Note: the PDK is modified. The flow below ran on ASAP7 with modified .lib files, in which the cells' delays, pin capacitances and power were randomly rescaled. The results are therefore not those of the original ASAP7. The other PDK files (.lef, .gds, wire RC) are unchanged.

## config.mk

```make
export PLATFORM = asap7
export DESIGN_NAME = arith_seq
export DESIGN_NICKNAME = d
export VERILOG_FILES = /design/src/rtl/arith_seq.sv
export SDC_FILE = /design/constraint.sdc
export NUM_CORES = 1
export LEC_CHECK = 0
export ABC_AREA = 1
export BUFFER_PORTS_ARGS = -buffer_cell BUFx2_ASAP7_75t_R
export CAP_MARGIN = 25
export CORE_MARGIN = 2.5
export CORE_UTILIZATION = 45
export CORNER = TC
export CTS_CLUSTER_DIAMETER = 20
export DETAILED_ROUTE_END_ITERATION = 8
export PLACE_DENSITY = 0.7
export SETUP_SLACK_MARGIN = 50.0
export SKIP_CTS_REPAIR_TIMING = 1
export SYNTH_ARGS = -nofsm -noshare
export SYNTH_HDL_FRONTEND = slang
export SYNTH_SLANG_ARGS = --single-unit
export TC_NLDM_LIB_FILES = /design/modified/asap7sc7p5t_AO_RVT_TT_nldm_211120.lib /design/modified/asap7sc7p5t_INVBUF_RVT_TT_nldm_220122.lib /design/modified/asap7sc7p5t_OA_RVT_TT_nldm_211120.lib /design/modified/asap7sc7p5t_SIMPLE_RVT_TT_nldm_211120.lib /design/modified/asap7sc7p5t_SEQ_RVT_TT_nldm_220123.lib
export TNS_END_PERCENT = 1
```

## constraint.sdc

```tcl
# times in ps, capacitances in fF
create_clock -name clk -period 690 [get_ports clk]
set_clock_uncertainty 10 [all_clocks]
set_input_delay 103.5 -clock clk [delete_from_list [all_inputs] [get_ports clk]]
set_output_delay 103.5 -clock clk [all_outputs]
set_load 0.5 [all_outputs]
```

## src/rtl/arith_seq.sv

```systemverilog
// arith_seq: parametrised local program sequencer issuing au micro-operation pulses and tracking A/B/C signs
module arith_seq #(
  parameter int WIDTH = 30,
  parameter int IO_W = 3
) (
  input  logic            clk,
  input  logic            reset,
  input  logic            clear_a_from_pu,
  input  logic            move_b_to_c_from_pu,
  input  logic            move_c_to_b_from_pu,
  input  logic            move_c_to_a_from_pu,
  input  logic            order_add_from_op,
  input  logic            order_sub_from_op,
  input  logic            order_mul_from_op,
  input  logic            order_div_from_op,
  input  logic            order_and_from_op,
  input  logic            order_io_from_io,
  input  logic [IO_W-1:0] io_digits_from_io,
  input  logic            io_c29_from_io,
  input  logic            ctrl_abs_from_op,
  input  logic            read_sign_from_mem,
  input  logic            arr_reg_c_sign_from_pnl,
  input  logic            do_read_mem_from_mem,
  input  logic            do_arr_c_from_pnl,
  input  logic            carry_out_from_au,
  input  logic            reg_c1_from_au,
  input  logic            reg_c_lsb_from_au,
  input  logic            reg_b0_from_au,
  output logic            au_answer_to_op,
  output logic            overflow_to_op,
  output logic            order_error_to_op,
  output logic            au_busy_to_op,
  output logic            do_clear_a_to_au,
  output logic            do_clear_b_to_au,
  output logic            do_not_a_to_au,
  output logic            do_not_b_to_au,
  output logic            do_sum_to_au,
  output logic            do_and_to_au,
  output logic            do_set_c_lsb_to_au,
  output logic            do_left_shift_b_to_au,
  output logic            do_left_shift_c_to_au,
  output logic            do_left_shift_c29_to_au,
  output logic            do_right_shift_bc_to_au,
  output logic            do_move_c_to_a_to_au,
  output logic            do_move_c_to_b_to_au,
  output logic            do_move_b_to_c_to_au,
  output logic            reg_a_sign_to_op,
  output logic            reg_b_sign_to_op,
  output logic            reg_b_sign_to_pu,
  output logic            write_sign_to_mem,
  output logic            output_sign_to_io
);
  localparam int CW = $clog2(WIDTH + 1);
  typedef enum logic [4:0] {
    IDLE, ADD_SUM, ADD_MV, SUB_NOT, SUB_CHK, SUB_FIX, SUB_MV,
    MUL_INIT, MUL_ADD, MUL_SHR, MUL_MV, DIV_INIT, DIV_CHK, DIV_SHL, DIV_SUM, DIV_MV,
    AND_DO, AND_MV, IO_SH, IO_DONE
  } state_t;
  state_t st_q, st_d;
  logic [CW-1:0] cnt_q, cnt_d;
  logic [IO_W-1:0] n_q, n_d;
  logic a_q, a_d, b_q, b_d, c_q, c_d;
  logic [2:0] n_ord;
  logic busy, accept, run, carry, last, io_last, div_add, mv_bc, mv_cb, shl_c;
  assign carry = carry_out_from_au;
  assign n_ord = 3'(order_add_from_op) + 3'(order_sub_from_op) + 3'(order_mul_from_op)
               + 3'(order_div_from_op) + 3'(order_and_from_op) + 3'(order_io_from_io);
  assign busy = st_q != IDLE;
  assign accept = !busy && n_ord == 3'd1;
  // a pu clear aborts the pending state, so every FSM pulse is gated by run
  assign run = !clear_a_from_pu;
  assign last = int'(cnt_q) == WIDTH - 1;
  assign io_last = int'(cnt_q) == int'(n_q) - 1;
  assign div_add = carry != reg_b0_from_au;
  assign mv_bc = run && (st_q == ADD_MV || st_q == SUB_MV || st_q == MUL_MV);
  assign mv_cb = run && (st_q == DIV_MV || st_q == AND_MV);
  assign shl_c = run && (st_q == DIV_SHL || st_q == IO_SH);
  assign au_busy_to_op = busy;
  assign order_error_to_op = n_ord > 3'd1 || (busy && n_ord != 3'd0);
  assign au_answer_to_op = mv_bc || mv_cb || (run && st_q == IO_DONE);
  assign overflow_to_op = run && carry && (st_q == ADD_SUM || st_q == DIV_CHK);
  assign do_clear_a_to_au = clear_a_from_pu;
  assign do_clear_b_to_au = run && st_q == MUL_INIT;
  assign do_not_a_to_au = run && (st_q == SUB_NOT || st_q == DIV_INIT || (st_q == SUB_CHK && !carry));
  assign do_not_b_to_au = run && st_q == SUB_CHK && !carry;
  assign do_sum_to_au = run && ((st_q == ADD_SUM && !carry) || (st_q == SUB_CHK && carry) || st_q == SUB_FIX
                      || (st_q == MUL_ADD && reg_c_lsb_from_au) || (st_q == DIV_SUM && div_add));
  assign do_and_to_au = run && st_q == AND_DO;
  assign do_set_c_lsb_to_au = run && st_q == DIV_SUM && div_add;
  assign do_left_shift_b_to_au = run && st_q == DIV_SHL;
  assign do_left_shift_c_to_au = shl_c;
  assign do_left_shift_c29_to_au = run && (st_q == DIV_SHL || (st_q == IO_SH && io_c29_from_io));
  assign do_right_shift_bc_to_au = run && st_q == MUL_SHR;
  assign do_move_c_to_a_to_au = move_c_to_a_from_pu;
  assign do_move_c_to_b_to_au = move_c_to_b_from_pu || mv_cb;
  assign do_move_b_to_c_to_au = move_b_to_c_from_pu || mv_bc;
  assign reg_a_sign_to_op = a_q;
  assign reg_b_sign_to_op = b_q;
  assign reg_b_sign_to_pu = b_q;
  assign write_sign_to_mem = c_q;
  assign output_sign_to_io = c_q;
  always_comb begin
    st_d = st_q;
    cnt_d = cnt_q;
    n_d = n_q;
    if (accept) begin
      cnt_d = '0;
      n_d = io_digits_from_io == '0 ? IO_W'(1) : io_digits_from_io;
      st_d = order_add_from_op ? ADD_SUM : order_sub_from_op ? SUB_NOT : order_mul_from_op ? MUL_INIT :
             order_div_from_op ? DIV_INIT : order_and_from_op ? AND_DO : IO_SH;
    end else begin
      case (st_q)
        ADD_SUM: st_d = carry ? IDLE : ADD_MV;
        SUB_NOT: st_d = SUB_CHK;
        SUB_CHK: st_d = carry ? SUB_MV : SUB_FIX;
        SUB_FIX: st_d = SUB_MV;
        MUL_INIT: st_d = MUL_ADD;
        MUL_ADD: st_d = MUL_SHR;
        MUL_SHR: begin
          cnt_d = cnt_q + CW'(1);
          st_d = last ? MUL_MV : MUL_ADD;
        end
        DIV_INIT: st_d = DIV_CHK;
        DIV_CHK: st_d = carry ? IDLE : DIV_SHL;
        DIV_SHL: st_d = DIV_SUM;
        DIV_SUM: begin
          cnt_d = cnt_q + CW'(1);
          st_d = last ? DIV_MV : DIV_SHL;
        end
        AND_DO: st_d = AND_MV;
        IO_SH: begin
          cnt_d = cnt_q + CW'(1);
          st_d = io_last ? IO_DONE : IO_SH;
        end
        default: st_d = IDLE;
      endcase
    end
    if (clear_a_from_pu) begin
      cnt_d = '0;
      st_d = busy ? IDLE : st_d;
    end
  end
  always_comb begin
    a_d = clear_a_from_pu ? 1'b0 : move_c_to_a_from_pu ? c_q && !ctrl_abs_from_op : a_q;
    b_d = move_c_to_b_from_pu ? c_q && !ctrl_abs_from_op : mv_cb ? c_q :
          (run && (st_q == MUL_INIT || st_q == DIV_INIT)) ? a_q ^ b_q :
          (run && st_q == SUB_CHK) ? b_q && !carry : do_clear_b_to_au ? 1'b0 : b_q;
    c_d = (move_b_to_c_from_pu || mv_bc) ? b_q : shl_c ? reg_c1_from_au :
          do_read_mem_from_mem ? read_sign_from_mem : do_arr_c_from_pnl ? arr_reg_c_sign_from_pnl : c_q;
  end
  always_ff @(posedge clk) begin
    if (reset) begin
      st_q <= IDLE;
      cnt_q <= '0;
      n_q <= '0;
      a_q <= 1'b0;
      b_q <= 1'b0;
      c_q <= 1'b0;
    end else begin
      st_q <= st_d;
      cnt_q <= cnt_d;
      n_q <= n_d;
      a_q <= a_d;
      b_q <= b_d;
      c_q <= c_d;
    end
  end
endmodule
```

## asap7_excerpts/config.mk

```make
# Some lines of asap7/config.mk
# The design's config.mk overrides what is set with ?=.
export DONT_USE_CELLS          = *x1p*_ASAP7* *xp*_ASAP7*
export DONT_USE_CELLS          += SDF* ICG*
export PLACE_DENSITY ?= 0.60
export MIN_ROUTING_LAYER       ?= M2
export MIN_CLK_ROUTING_LAYER   ?= M4
export MAX_ROUTING_LAYER       ?= M7
```

## asap7_excerpts/tech.lef

```lef
# Some lines of asap7/lef/asap7_tech_1x_201209.lef
LAYER M2
  TYPE ROUTING ;
  DIRECTION HORIZONTAL ;
  WIDTH 0.018 ;
  PITCH 0.045 0.036 ;
END M2
LAYER M3
  TYPE ROUTING ;
  DIRECTION VERTICAL ;
  PITCH 0.036 ;
  WIDTH 0.018 ;
END M3
LAYER M4
  TYPE ROUTING ;
  DIRECTION HORIZONTAL ;
  PITCH 0.048 ;
  WIDTH 0.024 ;
END M4
LAYER M5
  TYPE ROUTING ;
  DIRECTION VERTICAL ;
  PITCH 0.048 ;
  WIDTH 0.024 ;
END M5
LAYER M6
  TYPE ROUTING ;
  DIRECTION HORIZONTAL ;
  PITCH 0.064 ;
  WIDTH 0.032 ;
END M6
LAYER M7
  TYPE ROUTING ;
  DIRECTION VERTICAL ;
  PITCH 0.064 ;
  WIDTH 0.032 ;
  TYPE ROUTING ;
  DIRECTION VERTICAL ;
END M7
# Some lines of asap7/lef/asap7sc7p5t_28_R_1x_220121a.lef
SITE asap7sc7p5t
  CLASS CORE ;
  SIZE 0.054 BY 0.270 ;
END asap7sc7p5t
```

## asap7_excerpts/setRC.tcl

```tcl
# Some lines of asap7/setRC.tcl
# Resistance in kohm and capacitance in fF, per um of wire. Final timing uses extracted values instead.
set_layer_rc -layer M2 -resistance 4.62311E-02 -capacitance 1.84542E-01
set_layer_rc -layer M3 -resistance 3.63251E-02 -capacitance 1.53955E-01
set_layer_rc -layer M4 -resistance 2.03083E-02 -capacitance 1.89434E-01
set_layer_rc -layer M5 -resistance 1.93005E-02 -capacitance 1.71593E-01
set_layer_rc -layer M6 -resistance 1.18619E-02 -capacitance 1.76146E-01
set_layer_rc -layer M7 -resistance 1.25311E-02 -capacitance 1.47030E-01
set_wire_rc -signal -resistance 3.23151E-02 -capacitance 1.73323E-01
set_wire_rc -clock -resistance 5.13971E-02 -capacitance 1.44549E-01
```

## asap7_excerpts/modified/cells.lib

```liberty
/* Modified .lib (not the original ASAP7 values) */
/* An excerpt, not the whole library; the values are the modified ones that the flow read. Cells:
   for some kinds of gate, the type with the most total area after synthesis of the first run. It
   also covers part of the worst setup path after synthesis of the first run. Delay tables are given
   for some arcs of that path, cut to the rows and columns near its slews and loads. Where several
   tables fit an arc's edges, the slowest sets its delay; tables that set no delay on this path are
   left out. Further tables are examples, with their first few index points only. Units and nominal
   conditions, the same in each file, are given once. Everything else is left out. */
/* /design/modified/asap7sc7p5t_AO_RVT_TT_nldm_211120.lib (modified) */
library (asap7sc7p5t_AO_RVT_TT_nldm_211120) {
  delay_model : table_lookup;
  capacitive_load_unit (1,ff);
  leakage_power_unit : "1pW";
  time_unit : "1ps";
  voltage_unit : "1V";
  input_threshold_pct_fall : 50;
  input_threshold_pct_rise : 50;
  nom_voltage : 0.7;
  output_threshold_pct_fall : 50;
  output_threshold_pct_rise : 50;
  slew_lower_threshold_pct_fall : 10;
  slew_lower_threshold_pct_rise : 10;
  slew_upper_threshold_pct_fall : 90;
  slew_upper_threshold_pct_rise : 90;
  lu_table_template (delay_template_7x7_x1) {
    variable_1 : input_net_transition;
    variable_2 : total_output_net_capacitance;
  }
  cell (AO21x1_ASAP7_75t_R) {
    area : 0.08748;
    leakage_power () {
      value : 177.146;
    }
    pin (Y) {
      direction : output;
      function : "(A1 * A2) + (B)";
      max_capacitance : 46.08;
      timing () {
        related_pin : "A2";
        timing_sense : positive_unate;
        timing_type : combinational;
        cell_fall (delay_template_7x7_x1) {
          index_1 ("10, 20");
          index_2 ("0.72, 1.44");
          values ( \
            "20.9305, 24.0412", \
            "24.0388, 27.1409" \
          );
        }
      }
    }
    pin (A1) {
      direction : input;
      capacitance : 0.683911;
      rise_capacitance : 0.683911;
      fall_capacitance : 0.673399;
    }
    pin (A2) {
      direction : input;
      capacitance : 0.701125;
      rise_capacitance : 0.701125;
      fall_capacitance : 0.70062;
    }
    pin (B) {
      direction : input;
      capacitance : 0.702007;
      rise_capacitance : 0.694347;
      fall_capacitance : 0.702007;
    }
  }
}
/* /design/modified/asap7sc7p5t_INVBUF_RVT_TT_nldm_220122.lib (modified) */
library (asap7sc7p5t_INVBUF_RVT_TT_nldm_211120) {
  lu_table_template (delay_template_7x7_x1) {
    variable_1 : input_net_transition;
    variable_2 : total_output_net_capacitance;
  }
  cell (BUFx2_ASAP7_75t_R) {
    area : 0.0729;
    leakage_power () {
      value : 282.402;
    }
    pin (Y) {
      direction : output;
      function : "A";
      max_capacitance : 92.16;
      timing () {
        related_pin : "A";
        timing_sense : positive_unate;
        timing_type : combinational;
        cell_rise (delay_template_7x7_x1) {
          index_1 ("5, 10, 20");
          index_2 ("1.44, 2.88");
          values ( \
            "9.94068, 11.8869", \
            "10.9842, 12.8895", \
            "12.8805, 14.7987" \
          );
        }
      }
    }
    pin (A) {
      direction : input;
      capacitance : 0.523593;
      rise_capacitance : 0.523593;
      fall_capacitance : 0.523545;
    }
  }
  cell (INVx1_ASAP7_75t_R) {
    area : 0.04374;
    leakage_power () {
      value : 82.3657;
    }
    pin (Y) {
      direction : output;
      function : "!A";
      max_capacitance : 46.08;
      timing () {
        related_pin : "A";
        timing_sense : negative_unate;
        timing_type : combinational;
        cell_rise (delay_template_7x7_x1) {
          index_1 ("5, 10");
          index_2 ("0.72, 1.44");
          values ( \
            "6.97622, 9.93966", \
            "8.78635, 11.7321" \
          );
        }
      }
    }
    pin (A) {
      direction : input;
      capacitance : 0.545537;
      rise_capacitance : 0.545537;
      fall_capacitance : 0.545289;
    }
  }
}
/* /design/modified/asap7sc7p5t_OA_RVT_TT_nldm_211120.lib (modified) */
library (asap7sc7p5t_OA_RVT_TT_nldm_211120) {
  lu_table_template (delay_template_7x7_x1) {
    variable_1 : input_net_transition;
    variable_2 : total_output_net_capacitance;
  }
  cell (OA21x2_ASAP7_75t_R) {
    area : 0.10206;
    leakage_power () {
      value : 286.293;
    }
    pin (Y) {
      direction : output;
      function : "(A1 * B) + (A2 * B)";
      max_capacitance : 92.16;
      timing () {
        related_pin : "A1";
        timing_sense : positive_unate;
        timing_type : combinational;
        cell_rise (delay_template_7x7_x1) {
          index_1 ("5, 10");
          index_2 ("1.44, 2.88");
          values ( \
            "13.0416, 15.3219", \
            "13.982, 16.2607" \
          );
        }
      }
    }
    pin (A1) {
      direction : input;
      capacitance : 0.682261;
      rise_capacitance : 0.672988;
      fall_capacitance : 0.682261;
    }
    pin (A2) {
      direction : input;
      capacitance : 0.719416;
      rise_capacitance : 0.718227;
      fall_capacitance : 0.719416;
    }
    pin (B) {
      direction : input;
      capacitance : 0.704364;
      rise_capacitance : 0.704364;
      fall_capacitance : 0.695087;
    }
  }
}
/* /design/modified/asap7sc7p5t_SIMPLE_RVT_TT_nldm_211120.lib (modified) */
library (asap7sc7p5t_SIMPLE_RVT_TT_nldm_211120) {
  lu_table_template (delay_template_7x7_x1) {
    variable_1 : input_net_transition;
    variable_2 : total_output_net_capacitance;
  }
  power_lut_template (power_template_7x7_x1) {
    variable_1 : input_transition_time;
    variable_2 : total_output_net_capacitance;
  }
  cell (AND3x1_ASAP7_75t_R) {
    area : 0.08748;
    leakage_power () {
      value : 173.307;
    }
    pin (Y) {
      direction : output;
      function : "(A * B * C)";
      max_capacitance : 46.08;
      timing () {
        related_pin : "A";
        timing_sense : positive_unate;
        timing_type : combinational;
        cell_rise (delay_template_7x7_x1) {
          index_1 ("5, 10, 20");
          index_2 ("0.72, 1.44, 2.88");
          values ( \
            "15.7703, 18.4936, 23.151", \
            "16.7033, 19.4607, 24.0646", \
            "18.7669, 21.445, 26.0942" \
          );
        }
      }
      internal_power () {
        related_pin : "C";
        rise_power (power_template_7x7_x1) {
          index_1 ("5, 10");
          index_2 ("0.72, 1.44");
          values ( \
            "0.0894193, 0.0933199", \
            "0.0864788, 0.0902007" \
          );
        }
      }
    }
    pin (A) {
      direction : input;
      capacitance : 0.524882;
      rise_capacitance : 0.524301;
      fall_capacitance : 0.524882;
    }
    pin (B) {
      direction : input;
      capacitance : 0.492183;
      rise_capacitance : 0.492183;
      fall_capacitance : 0.48158;
    }
    pin (C) {
      direction : input;
      capacitance : 0.491538;
      rise_capacitance : 0.491538;
      fall_capacitance : 0.479957;
    }
  }
  cell (FAx1_ASAP7_75t_R) {
    area : 0.20412;
    leakage_power () {
      value : 292.821;
    }
    pin (CON) {
      direction : output;
      function : "(!A * !B) + (!A * !CI) + (!B * !CI)";
      max_capacitance : 46.08;
    }
    pin (SN) {
      direction : output;
      function : "(A * B * !CI) + (A * !B * CI) + (!A * B * CI) + (!A * !B * !CI)";
      max_capacitance : 46.08;
      timing () {
        related_pin : "A";
        timing_sense : non_unate;
        timing_type : combinational;
        cell_fall (delay_template_7x7_x1) {
          index_1 ("5, 10, 20");
          index_2 ("0.72, 1.44, 2.88");
          values ( \
            "36.1884, 49.2569, 75.1827", \
            "37.7806, 50.8545, 76.7952", \
            "40.4455, 53.6088, 79.5902" \
          );
        }
      }
    }
    pin (A) {
      direction : input;
      capacitance : 1.77215;
      rise_capacitance : 1.76859;
      fall_capacitance : 1.77215;
    }
    pin (B) {
      direction : input;
      capacitance : 1.93681;
      rise_capacitance : 1.93598;
      fall_capacitance : 1.93681;
    }
    pin (CI) {
      direction : input;
      capacitance : 1.44963;
      rise_capacitance : 1.44753;
      fall_capacitance : 1.44963;
    }
  }
  cell (NAND2x1_ASAP7_75t_R) {
    area : 0.08748;
    leakage_power () {
      value : 131.379;
    }
    pin (Y) {
      direction : output;
      function : "(!A) + (!B)";
      max_capacitance : 46.08;
    }
    pin (A) {
      direction : input;
      capacitance : 1.19812;
      rise_capacitance : 1.19812;
      fall_capacitance : 1.1543;
    }
    pin (B) {
      direction : input;
      capacitance : 1.1983;
      rise_capacitance : 1.1965;
      fall_capacitance : 1.1983;
    }
  }
  cell (NAND2x2_ASAP7_75t_R) {
    area : 0.1458;
    pin (Y) {
      direction : output;
      function : "(!A) + (!B)";
      max_capacitance : 92.16;
      timing () {
        related_pin : "B";
        timing_sense : negative_unate;
        timing_type : combinational;
        cell_fall (delay_template_7x7_x1) {
          index_1 ("10, 20");
          index_2 ("1.44, 2.88, 5.76");
          values ( \
            "7.53494, 9.52697, 13.3607", \
            "9.4337, 12.0799, 16.2719" \
          );
        }
      }
    }
    pin (A) {
      direction : input;
      capacitance : 2.32568;
      rise_capacitance : 2.32568;
      fall_capacitance : 2.23552;
    }
    pin (B) {
      direction : input;
      capacitance : 2.46782;
      rise_capacitance : 2.46615;
      fall_capacitance : 2.46782;
    }
  }
  cell (NOR2x1_ASAP7_75t_R) {
    area : 0.08748;
    leakage_power () {
      value : 173.153;
    }
    pin (Y) {
      direction : output;
      function : "(!A * !B)";
      max_capacitance : 46.08;
      timing () {
        related_pin : "A";
        timing_sense : negative_unate;
        timing_type : combinational;
        cell_rise (delay_template_7x7_x1) {
          index_1 ("5, 10, 20");
          index_2 ("0.72, 1.44, 2.88");
          values ( \
            "8.26157, 10.759, 15.6791", \
            "9.60001, 12.1172, 17.0628", \
            "11.7251, 14.526, 19.4982" \
          );
        }
      }
      internal_power () {
        related_pin : "B";
        rise_power (power_template_7x7_x1) {
          index_1 ("5, 10, 20");
          index_2 ("0.72, 1.44");
          values ( \
            "0.285101, 0.290689", \
            "0.276062, 0.28466", \
            "0.269856, 0.274438" \
          );
        }
      }
    }
    pin (A) {
      direction : input;
      capacitance : 0.921251;
      rise_capacitance : 0.886644;
      fall_capacitance : 0.921251;
    }
    pin (B) {
      direction : input;
      capacitance : 0.935806;
      rise_capacitance : 0.935806;
      fall_capacitance : 0.933533;
    }
  }
  cell (OR3x1_ASAP7_75t_R) {
    area : 0.08748;
    leakage_power () {
      value : 248.942;
    }
    pin (Y) {
      direction : output;
      function : "(A) + (B) + (C)";
      max_capacitance : 46.08;
      timing () {
        related_pin : "A";
        timing_sense : positive_unate;
        timing_type : combinational;
        cell_rise (delay_template_7x7_x1) {
          index_1 ("5, 10");
          index_2 ("0.72, 1.44, 2.88");
          values ( \
            "13.7038, 16.8559, 22.8461", \
            "15.4298, 18.5759, 24.5756" \
          );
        }
      }
    }
    pin (A) {
      direction : input;
      capacitance : 0.804452;
      rise_capacitance : 0.804452;
      fall_capacitance : 0.8016;
    }
    pin (B) {
      direction : input;
      capacitance : 0.752164;
      rise_capacitance : 0.73677;
      fall_capacitance : 0.752164;
    }
    pin (C) {
      direction : input;
      capacitance : 0.752553;
      rise_capacitance : 0.735723;
      fall_capacitance : 0.752553;
    }
  }
  cell (XOR2x1_ASAP7_75t_R) {
    area : 0.17496;
    pin (Y) {
      direction : output;
      function : "(A * !B) + (!A * B)";
      max_capacitance : 46.08;
      timing () {
        related_pin : "B";
        timing_sense : positive_unate;
        timing_type : combinational;
        when : "!A";
        cell_fall (delay_template_7x7_x1) {
          index_1 ("40, 80, 160");
          index_2 ("0.72, 1.44, 2.88");
          values ( \
            "21.1931, 22.558, 24.6858", \
            "26.8993, 28.2911, 30.5739", \
            "34.7324, 36.2788, 38.8031" \
          );
        }
      }
    }
    pin (A) {
      direction : input;
      capacitance : 1.42786;
      rise_capacitance : 1.42786;
      fall_capacitance : 1.41261;
    }
    pin (B) {
      direction : input;
      capacitance : 1.43123;
      rise_capacitance : 1.43123;
      fall_capacitance : 1.39195;
    }
  }
  cell (XOR2x2_ASAP7_75t_R) {
    area : 0.16038;
    leakage_power () {
      value : 490.555;
    }
    pin (Y) {
      direction : output;
      function : "(A * !B) + (!A * B)";
      max_capacitance : 92.16;
    }
    pin (A) {
      direction : input;
      capacitance : 0.865587;
      rise_capacitance : 0.788798;
      fall_capacitance : 0.865587;
    }
    pin (B) {
      direction : input;
      capacitance : 0.913709;
      rise_capacitance : 0.913709;
      fall_capacitance : 0.906477;
    }
  }
}
/* /design/modified/asap7sc7p5t_SEQ_RVT_TT_nldm_220123.lib (modified) */
library (asap7sc7p5t_SEQ_RVT_TT_nldm_220123) {
  lu_table_template (delay_template_7x7) {
    variable_1 : input_net_transition;
    variable_2 : total_output_net_capacitance;
  }
  power_lut_template (passive_power_template_7x1) {
    variable_1 : input_transition_time;
  }
  cell (DFFHQNx1_ASAP7_75t_R) {
    area : 0.2916;
    leakage_power () {
      value : 443.392;
    }
    pin (QN) {
      direction : output;
      function : "IQN";
      max_capacitance : 46.08;
      timing () {
        related_pin : "CLK";
        timing_sense : non_unate;
        timing_type : rising_edge;
        cell_rise (delay_template_7x7) {
          index_1 ("5, 10");
          index_2 ("0.72, 1.44, 2.88");
          values ( \
            "37.5085, 41.4068, 47.7559", \
            "38.889, 42.7918, 49.1422" \
          );
        }
      }
    }
    pin (CLK) {
      direction : input;
      capacitance : 0.598167;
      rise_capacitance : 0.597828;
      fall_capacitance : 0.598167;
      internal_power () {
        when : "(!D * !QN)";
        fall_power (passive_power_template_7x1) {
          index_1 ("5, 10, 20");
          values ( \
            "0.614006, 0.610333, 0.604021" \
          );
        }
      }
    }
    pin (D) {
      direction : input;
      capacitance : 0.704116;
      rise_capacitance : 0.704116;
      fall_capacitance : 0.70019;
    }
    ff (IQN,IQNN) {
      clocked_on : "CLK";
      next_state : "!D";
    }
  }
}
```

Results with the modified .lib:
# Cells and area after synthesis of the first run, for the excerpt's cell types
# synth_cells_by_type
cell_type,count,area_um2
DFFHQNx1,16,4.666
AND3x1,26,2.274
NOR2x1,26,2.274
OA21x2,21,2.143
INVx1,27,1.181
XOR2x2,7,1.123
NAND2x1,12,1.050
BUFx2,8,0.583
AO21x1,6,0.525
NAND2x2,3,0.437
FAx1,1,0.204
OR3x1,2,0.175
XOR2x1,1,0.175
types not in the excerpt (18),62,6.736
total,218,23.547

# Slew, load and delay along the worst setup path after synthesis of the first run
# No wires, ideal clock.
# synth_launch
path_kind,input-to-output
port_arrival_ps,103.5
# synth_path_arcs
cell_type,arc,edge_in_out,input_transition_ps,fanout,load_cap_fF,cell_delay_ps,out_arrival_ps
FAx1,A->SN,rise->fall,0.0,2,1.94,56.6,160.1
XOR2x1,B->Y,fall->fall,44.4,3,2.17,24.3,184.4
XOR2x2,A->Y,fall->rise,20.0,2,3.64,27.6,212.0
NAND2x2,B->Y,rise->fall,14.3,3,4.32,12.6,224.6
AO21x1,A2->Y,fall->fall,16.4,1,0.50,22.0,246.6
# synth_path_end
t_arrival_ps,246.6
t_required_ps,576.5
slack_ps,329.9

Results with the modified .lib:
==> run metrics, run 1 <==
status=completed; crit path DAT=roughly 280 ps; post-synth cell types=31; Max-slew headroom=65.9%; Crit. End Element=output port; Fmax=2520 MHz; share of layout cells above drive strength 1=45.8%; Async S/R FF share, synth=0%; Post-Syn Nets=244; PD cells=3250 nW/um2; clock sinks=16; worst slack at placement=between 200 and 300 ps; die area=about 150 um2; maxcap violations=0; ANT cells=0; Fillers=a little under 300; setup TNS=0 ps; DR WL/cell=1.67 um; Worst setup SP type=input pin; Hold Path Origin=cnt_q[4]; vias=1827; detailed-route wire length=520 um; period utilization=57.6%; post-synth top area share=19.8%; Netlist Area Pre-Place=23.5 um2; Worst Setup Path Type=in2out; first-pass GRT wire length=822 um; DP Wirelength=approximately 460 um; Routed M2 length=~230 um; fin nets=about 290; M4 wire length=roughly 50 um; M4 usage=1.68%; Skew-Pair Late Insertion Delay=27 ps; Pleak=0.0505 uW; WP data required=slightly below 600 ps; Period minus WS final=around 400 ps; Die Y-Extent=12.2 um; worst setup path start=order_add_from_op; Avg Cell Area, Syn=0.108 um2; R2R Path Start=st_q[3]; synthesized flop and latch total=16; M3 wire length=219 um; synth cell count leaders=27 x INVx1, 26 x AND3x1, 26 x NOR2x1; chip width=about 12 um; final hold violation count=0; Critical Path Fanout Max=3; grt total ovfl=0; Post-Synthesis Cells=218; H-tree Lvls=1; critical path, cell by cell=BUFx2 > FAx1 > XOR2x1 > XOR2x2 > NAND2x2 > AO21x1 > BUFx2; # DRC=0; CTS tree=done; top cells by area, synth=DFFHQNx1 20%, AND3x1 9.7%, NOR2x1 9.7%; Final Worst Setup Slack=292 ps; total CTS buffers=3; slowest CP cell=FAx1; most frequent CP cell=BUFx2; Bufs on Longest Clock Path=2; GRT Max-Usage Layer=M2; GRT Util Overall=4.23%; Largest delay share family, worst path=adder cells; Worst Tran Pin Value=109 ps; max-slew violations=0; routed vias/inst=5.86; clock-pin transition on the worst setup and hold timing paths=20 ps; CTS root buf=BUFx2; Starting Density=46.7%; ys flop type=DFFHQNx1; Inst Count DP=308; design area=28.2 um2; area grow syn2layout=19.8%; PortBufs=47; placed cell area=27.8 um2; fin cells=312; Synth Warn #=1; Seq/Total Area, Yosys=about a fifth; # IOs=48; HP Class=reg2reg; Final ANT Viol Nets=0; Finish-stage setup viols=0; M3 usage=7.58%; post-synth top area cell=DFFHQNx1; Initial DRC Count=19; unrepaired setup endpoints after global routing=no; largest net degree at the start of global routing=16; via count of the first global-routing pass=between 1500 and 2000; Max stage delay on crit path=roughly 64 ps; length of the first detailed-routing pass in iterations=2; hold slack=48.9 ps; site row count=26; most common cell in the netlist=INVx1; core region area=50.4 um2; Placer Congestion=0.511; Peak VDD IR=0.816 mV; Buf+Inv Stages, Crit Path=2; grt M2 use=under 10%
## per-stage QoR
step                power [uW]  util (%)
CTS                       92.5      56.0
floorplan                 64.8         -
global placement          72.7      55.1
detailed placement        72.9      55.1
finish                    91.8      56.0
global route              95.1      56.0
## flip-flops by register name, summed over array words and instances, names as in the netlist
| register | count |
|---|---|
| cnt_q | 5 |
| st_q | 5 |
| n_q | 3 |
| output_sign_to_io | 1 |
| reg_a_sign_to_op | 1 |
| reg_b_sign_to_op | 1 |
## path summary, 6_finish.rpt
kind / slack [ps] / cells past startpoint / to
max reg2reg: 441 / 5 / cnt_q[2]
max: 292 / 7 / order_error_to_op
min: 49 / 2 / cnt_q[4]
min reg2reg: 49 / 2 / cnt_q[4]
## report_power, final
group	internal [uW]	switching (uW)	total (uW)	leakage, uW
logic	16.9	19.5	36.5	0.0427
clock network	9.43	10.8	20.2	0.00106
registers	32.4	2.74	35.1	0.00682
total	58.7	33.0	91.8	0.0505
## placed cells by master (no fill, tap or decap)
cell type  instances
XOR2x1             1
NOR2x2             4
AND2x4             2
OA211x2            2
AND3x2             2
BUFx2             50
AO21x1             6
AND5x1             3
NAND2x2            3
INVx5              1
OAI21x1           11
OR3x1              2
INVx2              2
AND3x1            26
XOR2x2             7
INVx3              1
NOR2x1            26
XNOR2x2            1
AND2x2            22
DFFHQNx1          16
BUFx10             1
NAND3x1            1
NAND2x1           12
OA21x2            21
INVx1             27
AOI211x1           1
AOI21x1            1
FAx1               1
AO32x1             1
NOR3x1             2
AND4x1             4
## final cells by class
class / count / area, um2 / share of cell area (%)
repair buffers: 47 / 3.43 / 12.1
multi-input cells: 162 / 16.7 / 59.2
flip-flops and latches: 16 / 4.67 / 16.5
clock buffers: 4 / 0.423 / 1.50
inverters: 31 / 1.47 / 5.22
well taps: 52 / 1.52 / 5.37
## routing by layer
layer,share of wire (%),vias up
M6,0,0
M5,3.5,0
M3,42,73
M7,0,-
M4,9.8,19
M1,-,791
M2,44,944
## logic make-up (layout without fill, tap and decap cells)
family                   Yosys count  after routing  synth area share (%)
AO/OA/AOI/OAI                     43             43                  19.5
adder cells (fa/ha/maj)            1              1                 0.867
AND/OR/NAND/NOR                  109            109                  44.4
buffers and inverters             40             82                  9.23
flip-flops                        16             16                  19.8
XOR/XNOR                           9              9                  6.19
## worst register-to-register path, stage by stage (launching register included)
cell and delay [ps]:
DFFHQNx1 58, NOR2x1 31, AND4x1 46, OR3x1 56
AND2x2 26, OA21x2 13
Power figures use the tool's default switching activity.
==> inputs of run 2 (changes only) <==
--- a/config.mk
+++ b/config.mk
@@ -13,7 +13,7 @@
 export CORNER = TC
 export CTS_CLUSTER_DIAMETER = 20
 export DETAILED_ROUTE_END_ITERATION = 8
-export PLACE_DENSITY = 0.7
+export PLACE_DENSITY = 0.73
 export SETUP_SLACK_MARGIN = 50.0
 export SKIP_CTS_REPAIR_TIMING = 1
 export SYNTH_ARGS = -nofsm -noshare
==> constraint.sdc (replaced) <==
# times in ps, capacitances in fF
create_clock -name clk -period 322 [get_ports clk]
set_clock_uncertainty 10 [all_clocks]
set_input_delay 48.3 -clock clk [delete_from_list [all_inputs] [get_ports clk]]
set_output_delay 48.3 -clock clk [all_outputs]
set_load 0.5 [all_outputs]
Results with the modified .lib:
==> run 2 against run 1 <==
  * Sequential power is 110% higher
  * Via count is 2.4% higher
  * Clock power up 44%
  * Critical path type unchanged
  * Sequential share of layout area grew 0.060 points
  * Critical endpoint unchanged
==> run metrics, run 2 (synthesized netlist as in run 1, its figures left out) <==
status=completed (unchanged); site row count=26 (unchanged); Worst Tran Pin Value=82.2 ps (was 109 ps); clock-pin transition on the worst setup and hold timing paths=18 ps (was 20 ps); Reg2Reg Depth=5 (unchanged); grt total ovfl=0 (unchanged); max-slew violations=0 (unchanged); Max-slew headroom=74.3% (was 65.9%); Fmax=3590 MHz; CTS tree=done (unchanged); Finish-stage setup viols=0 (unchanged); fin nets=289 (was 287); Placer Congestion=0.545 (was 0.511); Final Worst Setup Slack=43.6 ps (was 292 ps); R2R Path Start=st_q[2] (was st_q[3]); worst reg2reg path endpoint=cnt_q[3] (was cnt_q[2]); setup TNS=0 ps (unchanged); Max stage delay on crit path=50 ps (was 64 ps); hold slack=31.3 ps (was 48.9 ps); CTS root buf=BUFx2 (unchanged); DR WL/cell=1.65 um (was 1.67 um); largest net degree at the start of global routing=16 (unchanged); die area=150 um2 (unchanged); WP data required=264 ps (was 577 ps); most common cell after layout, fill and taps aside=BUFx2 (unchanged); Critical Path Fanout Max=3 (unchanged); detailed-route wire length=518 um (was 520 um); PD cells=6520 nW/um2 (was 3250 nW/um2); Period minus WS final=approximately 280 ps; most frequent cells in the layout=50 x BUFx2, 27 x INVx1, 26 x AND3x1, 26 x NOR2x1, 22 x AND2x2 (unchanged); # DRC=0 (unchanged); r2r setup slk=75 ps (was 441 ps); # IOs=48 (unchanged); Crit. End Element=output port (unchanged); Worst setup SP type=input pin (unchanged); Levels on crit path=8 (was 7); final hold violation count=0 (unchanged); Skew-Pair Late Insertion Delay=26 ps (was 27 ps); Final ANT Viol Nets=0 (unchanged); chip width=12.2 um (unchanged); via count of the first global-routing pass=1685 (was 1749); PortBufs=47 (unchanged); Hold EP=reg_a_sign_to_op (was cnt_q[4]); maxcap violations=0 (unchanged); routed vias/inst=5.97 (was 5.86); worst slack at placement=31.7 ps (was 292 ps); slowest CP cell=FAx1 (unchanged); period utilization=86.5%; Buf+Inv Stages, Crit Path=3 (was 2); first-pass GRT wire length=814 um (was 822 um); ANT cells=0 (unchanged); worst setup path start=order_sub_from_op (was order_add_from_op); Routed M2 length=208 um (was 231 um); length of the first detailed-routing pass in iterations=4 (was 2); total CTS buffers=3 (unchanged); unrepaired setup endpoints after global routing=yes (was no); share of layout cells above drive strength 1=46.4% (was 45.8%); Fillers=315 (was 296); DP Wirelength=452 um (was 455 um); core region area=50.4 um2 (unchanged); M4 wire length=58 um (was 51 um); critical path, cell by cell=BUFx2 > FAx1 > BUFx3 > XOR2x1 > XOR2x2 > NAND2x2 > AO21x1 > BUFx2 (was BUFx2 > FAx1 > XOR2x1 > XOR2x2 > NAND2x2 > AO21x1 > BUFx2); Die Y-Extent=12.2 um (unchanged); Regs by FF count=cnt_q x5, st_q x5, n_q x3 (unchanged); crit path DAT=220 ps (was 284 ps); Bufs on Longest Clock Path=2 (unchanged); area grow syn2layout=19.8% (about the same); Worst Setup Path Type=in2out (unchanged); GRT Util Overall=4.14% (was 4.23%); most frequent CP cell=BUFx2 (unchanged); Largest delay share family, worst path=adder cells (unchanged); Hold Path Origin=move_c_to_a_from_pu (was cnt_q[4]); H-tree Lvls=1 (unchanged); vias=1870 (was 1827); Initial DRC Count=71 (was 19); Peak VDD IR=1.70 mV (was 0.816 mV); HP Class=in2reg (was reg2reg); M3 wire length=224 um (was 219 um); clock sinks=16 (unchanged); Pleak=0.0504 uW (was 0.0505 uW); worst hold stages=2 (unchanged); Starting Density=46.7% (unchanged)
## run 2: changes by cell type in the layout (fill, tap and decap cells not counted)
cell,previous run,this run
BUFx10,1,0
BUFx3,0,2
DFFHQNx1,16,15
DFFHQNx2,0,1
## run 2: power breakdown
group / switching (uW) / internal [uW] / leakage [uW] / total (uW)
Clock: 20.2 / 8.77 / 0.000424 / 29.0
Combinational: 42.3 / 37.0 / 0.0431 / 79.4
Sequential: 5.69 / 69.6 / 0.00692 / 75.3
Total: 68.2 / 115 / 0.0504 / 184
## run 2: worst reg2reg max path: cells and delay by family, from the launching register on
family	cells	stage delay (ps)
compound gates	1	13
simple gates	4	159
flops	1	58
## run 2: worst max path at each step
stage / to / slack [ps]
2_1_floorplan: cnt_q[1] / 60
3_3_place_gp: cnt_q[0] / 33
3_5_place_dp: cnt_q[0] / 32
4_1_cts: order_error_to_op / 37
5_1_grt: order_error_to_op / 39
6_report: order_error_to_op / 44
## run 2: through the flow
stage | cell area [um2] | utilization, % | total power (uW) | std cells
2_1_floorplan | 23.5 | - | 139 | 218
3_3_place_gp | 27.9 | 55.3 | 156 | 309
3_5_place_dp | 27.9 | 55.3 | 157 | 309
4_1_cts | 28.1 | 55.7 | 184 | 312
5_1_grt | 28.2 | 55.9 | 191 | 313
6_report | 28.2 | 55.9 | 184 | 313
## run 2: final cells by class
class	count	area, um2	area share (%)
clock buffer	3	0.219	0.776
inverter	31	1.47	5.22
multi-input combinational	162	16.7	59.3
sequential	16	4.68	16.6
tap	52	1.52	5.38
timing repair buffer	49	3.60	12.8
## run 2: routing by layer
layer  share of wire [%]  vias up  GRT usage [%]
M1                     -      794              -
M2                    40      953           8.96
M3                    43       98           7.60
M4                    11       25           1.81
M5                   5.2        0           1.82
M6                     0        0              0
M7                     0        -              0
==> inputs of run 3 (changes only) <==
--- a/config.mk
+++ b/config.mk
@@ -5,7 +5,7 @@
 export SDC_FILE = /design/constraint.sdc
 export NUM_CORES = 1
 export LEC_CHECK = 0
-export ABC_AREA = 1
+export ABC_CLOCK_PERIOD_IN_PS = 322
 export BUFFER_PORTS_ARGS = -buffer_cell BUFx2_ASAP7_75t_R
 export CAP_MARGIN = 25
 export CORE_MARGIN = 2.5
Results with the modified .lib:
==> run 3 against run 2 <==
  * Area after synthesis rose by 1.1%
  * Combinational power fell by 33%
  * Routed wire length rose by 12%
  * Clock power rose by 48%
  * Largest power group is now sequential cells
==> run metrics, run 3 <==
Pleak=0.0616 uW (was 0.0504 uW); Initial DRC Count=28 (was 71); GRT Max-Usage Layer=M2 (unchanged); via count of the first global-routing pass=1814 (was 1685); Post-Synthesis Cells=214 (was 218); first-pass GRT wire length=865 um (was 814 um); Post-Syn Nets=240 (was 244); post-synth top area share=19.6% (was 19.8%); Peak VDD IR=2.12 mV (was 1.70 mV); max-slew violations=0 (unchanged); vias=2075 (was 1870); Bufs on Longest Clock Path=2 (unchanged); synth cell count leaders=22 x INVx1, 17 x BUFx2, 17 x NOR2x1 (was 27 x INVx1, 26 x AND3x1, 26 x NOR2x1); ANT cells=0 (unchanged); Starting Density=47.2% (was 46.7%); grt M2 use=9.58% (was 8.96%); Worst Tran Pin Value=57.3 ps (was 82.2 ps); fin nets=298 (was 289); WP data required=264 ps (about the same); DP Wirelength=458 um (was 452 um); Placer Congestion=0.520 (was 0.545); status=completed (unchanged); grt total ovfl=0 (unchanged); Crit. End Element=output port (unchanged); core region area=50.4 um2 (unchanged); final hold violation count=0 (unchanged); critical path, cell by cell=INVx4 > OR5x2 > OR4x2 > AND2x2 > BUFx3 (was BUFx2 > FAx1 > BUFx3 > XOR2x1 > XOR2x2 > NAND2x2 > AO21x1 > BUFx2); setup TNS=0 ps (unchanged); largest family of logic cells by synthesized area=simple AND/OR/NAND/NOR gates (unchanged); Finish-stage setup viols=0 (unchanged); # IOs=48 (unchanged); Final Worst Setup Slack=38.9 ps (was 43.6 ps); routed vias/inst=6.42 (was 5.97); # DRC=0 (unchanged); clock sinks=16 (unchanged); Worst setup SP type=register (was input pin); ys flop type=DFFHQNx1 (unchanged); post-synthesis xor/xnor area fraction=6.06% (was 6.19%); Max-slew headroom=82.1% (was 74.3%); PortBufs=47 (unchanged); top cells by area, synth=DFFHQNx1 20%, NOR2x1 6.2%, AND3x1 5.5% (was DFFHQNx1 20%, AND3x1 9.7%, NOR2x1 9.7%); worst slack at placement=4.86 ps (was 31.7 ps); Buf+Inv Stages, Crit Path=2 (was 3); Fillers=312 (was 315); post-synth top area cell=DFFHQNx1 (unchanged); M4 usage=2.28% (was 1.81%); die area=151 um2 (was 150 um2); Async S/R FF share, synth=0% (unchanged); simple-gate portion of the synthesized area=37.4% (was 44.4%); Inst Count DP=297 (was 309); share of layout cells above drive strength 1=50.6% (was 46.4%); hold slack=25.1 ps (was 31.3 ps); Final ANT Viol Nets=0 (unchanged); Worst Setup Path Type=reg2out (was in2out); period utilization=87.9% (was 86.5%); post-synthesis adder-cell area fraction=1.41% (was 0.867%); PD cells=5510 nW/um2 (was 6520 nW/um2); unrepaired setup endpoints after global routing=yes (unchanged); placed cell area=27.3 um2 (was 27.9 um2); Skew-Pair Late Insertion Delay=27 ps (was 26 ps); design area=29.8 um2 (was 28.2 um2); site row count=26 (unchanged); maxcap violations=0 (unchanged); most common cell after layout, fill and taps aside=BUFx2 (unchanged); M3 usage=7.75% (was 7.60%); synthesized flop and latch total=16 (unchanged); HP Class=in2reg (unchanged); largest net degree at the start of global routing=17 (was 16); fin cells=323 (was 313); clock-pin transition on the worst setup and hold timing paths=21 ps (was 18 ps); length of the first detailed-routing pass in iterations=2 (was 4); Seq/Total Area, Yosys=19.6% (was 19.8%); crit path DAT=225 ps (was 220 ps); Netlist Area Pre-Place=23.8 um2 (was 23.5 um2); DR WL/cell=1.79 um (was 1.65 um); GRT Util Overall=4.34% (was 4.14%); Synth Warn #=1 (unchanged); Largest delay share family, worst path=simple AND/OR/NAND/NOR gates (was adder cells); Avg Cell Area, Syn=0.111 um2 (was 0.108 um2); most frequent cells in the layout=49 x BUFx2, 26 x BUFx3, 22 x INVx1, 17 x NOR2x1, 16 x DFFHQNx1 (was 50 x BUFx2, 27 x INVx1, 26 x AND3x1, 26 x NOR2x1, 22 x AND2x2); CTS root buf=BUFx2 (unchanged); Period minus WS final=283 ps (was 278 ps); chip width=12.3 um (was 12.2 um); Max stage delay on crit path=59 ps (was 50 ps); Fmax=3530 MHz (was 3590 MHz); slowest CP cell=OR5x2 (was FAx1); post-synth cell types=40 (was 31); compound-cell area share of the yosys netlist=21.9% (was 19.5%); H-tree Lvls=1 (unchanged); most common cell in the netlist=INVx1 (unchanged); Regs by FF count=cnt_q x5, st_q x5, n_q x3 (unchanged); Critical Path Fanout Max=6 (was 3); CTS tree=done (unchanged); area grow syn2layout=25.2% (was 19.8%); Die Y-Extent=12.3 um (was 12.2 um); detailed-route wire length=578 um (was 518 um); total CTS buffers=3 (unchanged)
## run 3: worst paths after layout
check | endpoint | from | cells past startpoint | slack [ps]
worst max register to register | st_q[3] | st_q[1] | 7 | 56
worst min register to register | reg_b_sign_to_op | output_sign_to_io | 2 | 49
worst min-delay path | reg_b_sign_to_op | move_c_to_b_from_pu | 3 | 25
worst max-delay path | order_error_to_op | st_q[1] | 5 | 39
## run 3: final cells by class
| cell class | instances | area, um2 | share of cell area (%) |
|---|---|---|---|
| multi-input combinational | 151 | 15.9 | 53.4 |
| timing repair buffer | 74 | 5.92 | 19.9 |
| sequential | 16 | 4.67 | 15.7 |
| tap | 52 | 1.52 | 5.09 |
| inverter | 26 | 1.37 | 4.60 |
| clock buffer | 4 | 0.423 | 1.42 |
## run 3: through the flow
stage	total power, uW	utilization (%)
2_1_floorplan	108	-
3_3_place_gp	119	54.2
3_5_place_dp	119	54.2
4_1_cts	160	55.0
5_1_grt	169	59.1
6_report	164	59.1
## run 3: per-layer routing
layer / wire length (um) / vias up / part of all wire [%]
M4: 72 / 22 / 12
M7: 0 / - / 0
M5: 25 / 0 / 4.3
M1: - / 853 / -
M3: 255 / 132 / 44
M2: 224 / 1068 / 39
M6: 0 / 0 / 0
## run 3: worst reg2reg max path, stage by stage (launching register included)
cell,delay [ps]
DFFHQNx1,51
INVx4,13
OR5x2,60
OR4x2,50
BUFx3,16
NOR2x2,14
AND5x1,28
AO21x2,17
## run 3: kinds of logic (layout without fill, tap and decap cells)
family          after synthesis  after routing
compound gates               48             48
xor+xnor                      9              9
fa+ha+maj                     2              2
buf+inv                      47            104
flops                        16             16
simple gates                 92             92
## run 3: power breakdown
group	leakage, uW	internal [uW]	switching [uW]
clock network	0.00106	20.2	22.7
registers	0.00681	65.9	2.14
logic	0.0537	27.0	26.2
